`src/rtl/store_narrow.sv`:
```
// Store-side narrowing stage: word/half/byte lane replication, byte enables and
// address/size exception checks. Optional lossy-narrowing flag under STORE_NARROW_LOSSY_EN.
module store_narrow #(
    parameter int unsigned ADDR_W = 32,
    parameter int unsigned CNT_W  = 16
) (
    input  logic              clk,
    input  logic              reset,
    input  logic              in_valid,
    output logic              in_ready,
    input  logic [ADDR_W-1:0] in_addr,
    input  logic [31:0]       in_data,
    input  logic [1:0]        SOp,
    output logic              out_valid,
    input  logic              out_ready,
    output logic [ADDR_W-1:0] mem_addr,
    output logic [31:0]       mem_wdata,
    output logic [3:0]        mem_be,
    output logic              exc_ades,
    output logic              lossy,
    output logic [CNT_W-1:0]  store_cnt
);

    typedef enum logic [1:0] {
        SZ_WORD = 2'b00,
        SZ_HALF = 2'b01,
        SZ_BYTE = 2'b10,
        SZ_RSVD = 2'b11
    } size_e;

    logic        accept;
    logic        exc_n;
    logic [3:0]  be_n;
    logic [31:0] wdata_n;
    logic [1:0]  a;

    assign a        = in_addr[1:0];
    assign in_ready = !out_valid || out_ready;
    assign accept   = in_valid && in_ready;

    // Excepting stores leave be/wdata at zero so memory is never written.
    always_comb begin
        exc_n   = 1'b0;
        be_n    = '0;
        wdata_n = '0;
        case (size_e'(SOp))
            SZ_WORD: begin
                if (a != 2'b00) begin
                    exc_n = 1'b1;
                end else begin
                    be_n    = 4'b1111;
                    wdata_n = in_data;
                end
            end
            SZ_HALF: begin
                if (a[0]) begin
                    exc_n = 1'b1;
                end else begin
                    be_n    = a[1] ? 4'b1100 : 4'b0011;
                    wdata_n = {2{in_data[15:0]}};
                end
            end
            SZ_BYTE: begin
                be_n    = 4'b0001 << a;
                wdata_n = {4{in_data[7:0]}};
            end
            default: exc_n = 1'b1;
        endcase
    end

    always_ff @(posedge clk) begin
        if (reset) begin
            out_valid <= 1'b0;
            mem_addr  <= '0;
            mem_wdata <= '0;
            mem_be    <= '0;
            exc_ades  <= 1'b0;
            store_cnt <= '0;
        end else if (accept) begin
            out_valid <= 1'b1;
            mem_addr  <= {in_addr[ADDR_W-1:2], 2'b00};
            mem_wdata <= wdata_n;
            mem_be    <= be_n;
            exc_ades  <= exc_n;
            if (!exc_n) begin
                store_cnt <= store_cnt + CNT_W'(1);
            end
        end else if (out_ready) begin
            out_valid <= 1'b0;
        end
    end

`ifdef STORE_NARROW_LOSSY_EN
    logic lossy_n;

    // Lossy when the discarded upper bits are neither zero- nor sign-extension.
    always_comb begin
        lossy_n = 1'b0;
        if (!exc_n) begin
            if (SOp == SZ_HALF) begin
                lossy_n = !((in_data[31:16] == '0) ||
                            (in_data[31:16] == {16{in_data[15]}}));
            end else if (SOp == SZ_BYTE) begin
                lossy_n = !((in_data[31:8] == '0) ||
                            (in_data[31:8] == {24{in_data[7]}}));
            end
        end
    end

    always_ff @(posedge clk) begin
        if (reset) begin
            lossy <= 1'b0;
        end else if (accept) begin
            lossy <= lossy_n;
        end
    end
`else
    assign lossy = 1'b0;
`endif

endmodule

```
`config.mk`:
```
export PLATFORM = asap7
export DESIGN_NAME = store_narrow
export DESIGN_NICKNAME = d
export VERILOG_FILES = /design/src/rtl/store_narrow.sv
export SDC_FILE = /design/constraint.sdc
export NUM_CORES = 1
export LEC_CHECK = 0
export ABC_AREA = 1
export BUFFER_PORTS_ARGS = -buffer_cell BUFx2_ASAP7_75t_R
export CAP_MARGIN = 10
export CORE_ASPECT_RATIO = 0.6
export CORE_MARGIN = 1.2
export CORE_UTILIZATION = 36
export CORNER = WC
export CTS_BUF_LIST = BUFx16f_ASAP7_75t_R
export CTS_CLUSTER_DIAMETER = 40
export DETAILED_ROUTE_END_ITERATION = 7
export SETUP_SLACK_MARGIN = 10.0
export SLEW_MARGIN = 30
export SYNTH_ARGS = -nofsm -noshare
export SYNTH_HDL_FRONTEND = slang
export SYNTH_SLANG_ARGS = --single-unit
```
`constraint.sdc`:
```
# times in ps, capacitances in fF
create_clock -name clk -period 360 [get_ports clk]
set_input_delay 0 -clock clk [delete_from_list [all_inputs] [get_ports clk]]
set_output_delay 0 -clock clk [all_outputs]
set_load 5 [all_outputs]
```
==> run metrics, run 1 <==
status complete, no violations; wire length on M2 691 um; r2r worst-path depth 6; total length of routed wires 1620 um; Yosys cell types 25; WP data required 398 ps; Worst path max stage delay 78 ps; PortBufs 154; Max VDD drop 3.13 mV; WP data arrival 378 ps; first-pass GRT wire length 2530 um; number of nets in the layout 804; Slew Viols, Final 0; share of cells above drive strength 1 0.509; largest family of logic cells by synthesized area compound AO/OA/AOI/OAI gates; htree depth 3; Power per Cell Area 7320 nW/um^2; FMAX 2940 MHz; 1st-iter DRT viols 49; vias per cell 6.34; Final HPWL DP 1240 um; clk buf depth 2; Worst Setup Start Kind flop; Hold Path End mem_be[2]; Layout area overhead 36.1%; Tcrit/Tclk final 0.945; clock sinks 84; drt drc 0; initial core utilization 0.371; Slowest-stage cell, CP DFFHQNx1; Core Box Area 170 sq um; crit-path leading delay family buffers and inverters; clk slew on worst S/H paths 17 ps; routed vias 5,153; Die W 19.5 um; post-route ant nets 0; clock skew 4.60 ps; vias in the first global route 4,907; total CTS buffers 9; RSZ-0062 raised after global routing true; I/O Pins 158; global placement routability congestion 0.556; R2R Path Start out_valid; Gate Count Post-Synth 506; final setup fails 0; critical path, cell by cell OR2x2, NAND2x2, BUFx10, BUFx6f, AOI21x1, AOI221x1; maximum fanout along the worst path 29; final core occ 0.504; synthesized flop and latch total 84; Skew-Pair Late Insertion Delay 67 ps; ant diodes 0; Final min period 340 ps; fill cell count 896; row count 37; simple-gate portion of the synthesized area 0.176; hold path depth 3; Die Y 12.6 um; drt pass-1 iters 2; cell taking the most area after synthesis DFFHQNx1; synthesized-area fraction occupied by xor and xnor cells 0.00255; Worst R2R Setup Slack 20 ps; Die ar. 246 sq um; Seq/Total Area, Yosys 0.389; Final TNS setup 0 ps; Yosys top cell area share 0.389; Setup crit end kind flop; syn_area_per_cell 0.124 sq um; M4 wire length 173 um; drt wl/cell 2.00 um; CTS root buffer BUFx16f; Overflow after GRT 0; HP Start in_addr[0]; Slew @ Worst Pin 186 ps; reg2reg end mem_wdata[31]; cell area after synthesis 63.0 sq um; M3 wire len 665 um; largest net degree at the start of global routing 35; worst setup path class flop to flop; compound-gate portion of the synthesized area 0.320; main area contributors after synthesis DFFHQNx1 (39%), OA21x2 (12%), NAND2x1 (6.7%); WP buf/inv 2; adder-cell share of the synthesized area 0; Hold WC Path Type input pin to flop; Leak Pwr 1080 nW; Slew headroom 0.420; overall routing resource usage 0.0801; Final Hold Fails 0; max-cap violation count 0; Ys Warns 1; CTS tree built
-- cell type report --
type / instances / area (sq um) / area share
multi-input cells: 290 / 31.6 / 0.369
clock inverters: 6 / 0.554 / 0.00647
tie cells: 3 / 0.131 / 0.00153
flip-flops and latches: 84 / 24.5 / 0.286
well taps: 74 / 2.16 / 0.0252
inverters: 96 / 4.30 / 0.0502
repair buffers: 250 / 19.2 / 0.224
clock buffers: 10 / 3.21 / 0.0374
-- how the worst max path moves through the flow --
stage	depth (start not counted)	startpoint	to	slack (ps)
floorplan	9	out_valid	store_cnt[12]	3
global placement	7	out_valid	store_cnt[14]	14
detailed placement	7	out_valid	store_cnt[15]	9
CTS	6	out_valid	mem_wdata[0]	13
global route	6	out_valid	mem_wdata[31]	8
finish	6	out_valid	mem_wdata[31]	20
-- layer usage --
metal / share of wire / vias to the layer above / GRT usage
M4: 0.11 / 106 / 0.0404
M3: 0.41 / 313 / 0.137
M6: 0 / 0 / 0
M1: - / 2068 / -
M7: 0 / - / 0
M5: 0.056 / 0 / 0.0316
M2: 0.43 / 2666 / 0.186
-- where the power goes --
group | leakage [nW] | internal, W | switching [W]
sequential | 229 | 0.000235 | 0.00000505
combinational | 769 | 0.0000577 | 0.0000732
clock | 79.9 | 0.000156 | 0.0000991
-- Yosys cell counts --
master,number
NAND2x1,48
BUFx6f,1
NAND3x1,3
NAND2x2,2
AOI22x1,8
OA21x2,77
AOI21x1,35
OR2x2,1
INVx2,3
BUFx2,27
TIELOx1,1
INVx1,92
BUFx4f,2
OAI21x1,15
INVx3,1
XOR2x2,1
AND3x1,2
NOR2x1,33
AND2x2,21
AO21x1,19
AOI221x1,16
NOR3x1,7
DFFHQNx1,84
AOI211x1,2
BUFx3,5
-- sequential cells by signal (all words and copies together), names as in the netlist --
signal,flops
mem_wdata,32
store_cnt,16
mem_be,4
out_valid,1
mem_addr,30
exc_ades,1
-- kinds of logic (layout without fill, tap and decap cells) --
logic type | after synthesis | count (layout)
and+or+nand+nor | 117 | 117
buffers and inverters | 131 | 362
xor gates and xnor gates | 1 | 1
DFF | 84 | 84
AOI/OAI and AO/OA | 172 | 172
other | 1 | 3
-- stage by stage --
stage | cell area [sq um] | std cells | setup WS (ps) | power, W | hold slack (ps)
after floorplan | 63.3 | 508 | 3.45 | 0.000331 | 19.8
after global placement | 76.7 | 732 | 13.9 | 0.000366 | 48.3
after detailed placement | 76.7 | 732 | 8.57 | 0.000366 | 48.1
after CTS | 84.9 | 808 | 12.9 | 0.000630 | 0.672
after global routing | 85.7 | 813 | 8.21 | 0.000643 | 1.76
final | 85.7 | 813 | 19.8 | 0.000627 | 2.67
-- cell usage in the layout, fill, tap and decap left out, drive strengths merged --
cell / count
OAI21: 15
AOI211: 2
AO21: 19
OA21: 77
OR2: 1
NAND3: 3
AOI221: 16
NOR3: 7
DFFHQN: 84
AND2: 21
INV: 102
BUF: 260
AOI22: 8
NAND2: 50
TIELO: 3
NOR2: 33
AOI21: 35
XOR2: 1
AND3: 2
-- timing repair --
item / CTS / global route
hold buffers: 60 / 1
hold endpoints to repair: 48 / 1
endpoints found under the setup margin: 3 / 27
setup buffers: 0 / 4
gates resized for setup: 1 / 7
-- worst register-to-register path: cells and delay by family (launching register included) --
kind            cells  stage delay (ps)
buf+inv             2              116
flops               1               78
simple gates        2               77
compound gates      2               40
Note: power is estimated with default switching activity, not from simulation.
==> run 2, diff against run 1 <==
ABC_AREA = not set   (was 1)
==> run metrics, run 2 <==
status finished, violations left; failing checks setup timing; main area contributors after synthesis DFFHQNx1 (41%), INVx1 (8.1%), BUFx2 (8.1%); WP data required 407 ps; WP data arrival 408 ps; clk buf depth 2; reg2reg end store_cnt[15]; Skew-Pair Late Insertion Delay 66 ps; Yosys top cell area share 0.405; Seq/Total Area, Yosys 0.405; Overflow after GRT 0; share of cells above drive strength 1 0.514; row count 36; Max VDD drop 4.18 mV; Ys Warns 1; drt wl/cell 2.05 um; Slew headroom 0.491; initial core utilization 0.374; Gate Count Post-Synth 492; ant diodes 0; Final min period 361 ps; most common cell after layout, fill and taps aside BUFx2; PortBufs 154; first-pass GRT wire length 2270 um; clock skew 4.37 ps; leading registers by flop count mem_wdata (32), mem_addr (30), store_cnt (16); Synth Flop Type DFFHQNx1; cell area after synthesis 60.4 sq um; vias in the first global route 4,522; Slowest-stage cell, CP OR5x1; critical path, cell by cell OR4x1, OR5x1, NOR2x1, AND5x1, AO21x2; hold path depth 3; r2r worst-path depth 5; Post-Place Worst Slack -6.37 ps; synthesized flop and latch total 84; total CTS buffers 9; largest net degree at the start of global routing 30; Layout area overhead 26.0%; FMAX 2770 MHz; Slew Viols, Final 0; Leak Pwr 960 nW; number of nets in the layout 707; Core Box Area 162 sq um; Worst path max stage delay 85 ps; Hold WC Path Type input pin to flop; PnR Total Power 0.000574 W; most frequent cells in the layout BUFx2 (194), INVx1 (113), DFFHQNx1 (84); Die ar. 238 sq um; R2R Path Start store_cnt[8]; Die Y 12.4 um; I/O Pins 158; 1st-iter DRT viols 128; Worst R2R Setup Slack -1 ps; final setup fails 1; Worst Setup Start Kind flop; worst setup path class flop to flop; number of flip-flops under the largest register name 32; drt drc 0; cell taking the most area after synthesis DFFHQNx1; commonest cells in the netlist INVx1 (112), DFFHQNx1 (84), BUFx2 (67), OA211x2 (40), OR2x2 (34); max-cap violation count 0; most frequent cell after synthesis INVx1; RSZ-0062 raised after global routing true; htree depth 3; Slew @ Worst Pin 163 ps; Tcrit/Tclk final 1.00; Final TNS setup -0.961 ps; Power per Cell Area 7550 nW/um^2; clk slew on worst S/H paths 16 ps; syn_area_per_cell 0.123 sq um; overall routing resource usage 0.0750; Final HPWL DP 1100 um; total length of routed wires 1470 um; Final Hold Fails 0; drt pass-1 iters 4; routed vias 4,727; CTS root buffer BUFx16f; Biggest register mem_wdata; Die W 19.1 um; post-route ant nets 0; Setup crit end kind flop; Yosys cell types 30; final worst slack -0.961 ps; HP Start in_data[0]; maximum fanout along the worst path 5; CTS tree built; Hold Path End mem_wdata[0]; Post-synth ARST share 0; global placement routability congestion 0.532; vias per cell 6.62; clock sinks 84
run 2: cell types whose count changed in the layout (fill, tap and decap cells not counted), moves of 24 or more:
cell	previous run	this run
OA21x2	77	8
BUFx2	235	194
OA211x2	0	40
OR2x2	1	34
AOI21x1	35	5
NAND2x1	46	18
AO221x1	0	25
NOR2x1	31	7
run 2: final cells by class:
type                       instances  area, sq um
tie                                3        0.131
timing repair buffer             204         15.6
multi-input combinational        223         25.6
tap                               72         2.10
sequential                        84         24.5
inverter                         112         4.91
clock buffer                       9         2.89
clock inverter                     7        0.423
fill                             808         85.6
run 2: timing repair:
action                                  in CTS  in global routing
hold endpoints to repair                    17                  0
resized for setup                            3                  4
endpoints found under the setup margin      35                 54
setup buffers                                2                  3
hold buffers                                19                  0
pin swaps                                    3                  7
run 2: cell families (layout without fill, tap and decap cells):
family                    count (synthesis)  in the layout  share of synthesized area
AOI/OAI and AO/OA                       115            115                      0.255
buffers and inverters                   184            332                      0.171
and+or+nand+nor                         105            105                      0.160
DFF                                      84             84                      0.405
xor gates and xnor gates                  3              3                    0.00796
other                                     1              3                   0.000724
run 2: worst max-delay path, delay by kind of cell (launching register included):
kind | cells | cell delay (ps)
flip-flops | 1 | 77
AND/OR/NAND/NOR | 4 | 237
AO/OA/AOI/OAI | 1 | 27
run 2: worst max-delay path by stage:
| stage | startpoint | endpoint | slack [ps] |
|---|---|---|---|
| 2_1_floorplan | store_cnt[7] | store_cnt[15] | -28 |
| 3_3_place_gp | store_cnt[7] | store_cnt[15] | -4 |
| 3_5_place_dp | store_cnt[7] | store_cnt[15] | -6 |
| 4_1_cts | store_cnt[8] | store_cnt[15] | -2 |
| 5_1_grt | store_cnt[8] | store_cnt[15] | -14 |
| 6_report | store_cnt[8] | store_cnt[15] | -1 |
run 2: metrics by stage:
stage	cell area (sq um)	hold WS (ps)	utilization	instances
after global routing	76.1	0.777	0.471	714
final	76.1	0.675	0.471	714
after floorplan	60.6	7.55	-	494
after detailed placement	70.8	44.4	0.438	674
after CTS	75.7	0.0862	0.468	711
after global placement	70.8	44.3	0.438	674
run 2: power by group:
group | switching (W) | leakage [nW] | internal [W] | total [W]
clock network | 0.0000885 | 69.0 | 0.000138 | 0.000227
logic | 0.0000606 | 662 | 0.0000466 | 0.000108
registers | 0.00000434 | 229 | 0.000235 | 0.000240
run 2: metal layers:
metal / vias to the layer above / track usage / wire length, um
M1: 1873 / - / -
M2: 2429 / 0.193 / 664
M3: 331 / 0.119 / 564
M4: 94 / 0.0345 / 164
M5: 0 / 0.0234 / 74
M6: 0 / 0 / 0
M7: - / 0 / 0
==> run 3, diff against run 2 <==
CORE_UTILIZATION = 35   (was 36)
==> run metrics, run 3 (synthesized netlist as in run 2, its figures left out) <==
status finished, violations left; failing checks setup timing; clk buf depth 2; clock sinks 84; vias in the first global route 4,475; final setup fails 2; initial core utilization 0.358; Biggest register mem_wdata; fill cell count 872; Tcrit/Tclk final 1.01; overall routing resource usage 0.0720; Placed Cells 675; Max VDD drop 3.06 mV; drt pass-1 iters 4; WP data required 407 ps; final core occ 0.453; final worst slack -4.47 ps; FMAX 2740 MHz; CTS tree built; Die ar. 244 sq um; Worst Setup Start Kind flop; Slew headroom 0.484; vias per cell 6.71; CTS root buffer BUFx16f; global placement routability congestion 0.540; Final Hold Fails 0; Overflow after GRT 0; clk slew on worst S/H paths 17 ps; largest net degree at the start of global routing 79; Setup crit end kind flop; routed vias 4,822; RSZ-0062 raised after global routing true; Slew @ Worst Pin 165 ps; drt drc 0; WP data arrival 412 ps; post-route ant nets 0; Final HPWL DP 1110 um; Final TNS setup -8.60 ps; Power per Cell Area 7610 nW/um^2; I/O Pins 158; maximum fanout along the worst path 5; most frequent cells in the layout BUFx2 (197), INVx1 (111), DFFHQNx1 (84); total CTS buffers 9; total length of routed wires 1500 um; number of flip-flops under the largest register name 32; max-cap violation count 0; Core Box Area 169 sq um; drt wl/cell 2.09 um; share of cells above drive strength 1 0.518; number of nets in the layout 710; PnR Total Power 0.000582 W; Die Y 12.6 um; ant diodes 0; Final min period 364 ps; leading registers by flop count mem_wdata (32), mem_addr (30), store_cnt (16); PortBufs 154; Finished Layout Cells 719; Skew-Pair Late Insertion Delay 66 ps; R2R Path Start store_cnt[8]; Slew Viols, Final 0; first-pass GRT wire length 2250 um; htree depth 3; Hold WC Path Type input pin to flop; 1st-iter DRT viols 140; Leak Pwr 965 nW; WHS 1.70 ps; row count 37; critical path launch point store_cnt[8]; most common cell after layout, fill and taps aside BUFx2; clock skew 4.36 ps; Layout area overhead 26.5%; Die W 19.4 um; worst setup path class flop to flop; HP Start in_data[0]
==> run 3: final cells by class <==
type                       instances  area [sq um]  share of cell area
multi-input combinational        224          25.7               0.336
tap                               74          2.16              0.0282
tie                                3         0.131             0.00172
clock inverter                     7         0.539             0.00706
clock buffer                       9          2.89              0.0378
inverter                         112          4.91              0.0643
timing repair buffer             206          15.6               0.205
sequential                        84          24.5               0.320
==> run 3: layer usage <==
metal  global-route usage  routed length (um)  vias to the layer above
M7                      0                   0                        -
M6                      0                   0                        0
M3                  0.110                 565                      320
M1                      -                   -                     1881
M4                 0.0353                 167                       89
M2                  0.186                 689                     2532
M5                 0.0267                  79                        0
==> run 3: worst paths after layout <==
path / slack, ps / depth (start not counted) / endpoint
hold / removal: 2 / 3 / mem_wdata[0]
hold reg to reg: 104 / 2 / store_cnt[2]
setup reg to reg: -4 / 6 / store_cnt[12]
setup / recovery: -4 / 6 / store_cnt[12]
==> run 3: where the power goes <==
part | total (W) | switching, W | internal [W] | leakage (nW)
logic | 0.000108 | 0.0000612 | 0.0000465 | 664
clock network | 0.000234 | 0.0000930 | 0.000140 | 71.8
registers | 0.000240 | 0.00000431 | 0.000235 | 229
total | 0.000582 | 0.000159 | 0.000422 | 965
==> run 3: critical path, cell delays in order, from the launching register on <==
cell      delay [ps]
DFFHQNx1          77
OR4x1             80
BUFx2             39
OR4x1             62
INVx1             20
AO31x2            32
AND3x1            36
==> run 3: through the flow <==
step           instance area, sq um  setup WS [ps]
2_1_floorplan                  60.6          -28.3
3_3_place_gp                   70.7          -13.2
3_5_place_dp                   70.7          -25.6
4_1_cts                        75.7          -6.48
5_1_grt                        76.4          -14.5
6_report                       76.4          -4.47
==> run 3: what timing repair did <==
action | CTS | global route
endpoints found under the hold margin | 17 | 1
setup buffers | 1 | 5
cloned | 1 | 2
endpoints found under the setup margin | 22 | 11
pin swaps | 1 | 8
hold buffers | 18 | 1
gates resized for setup | 2 | 6
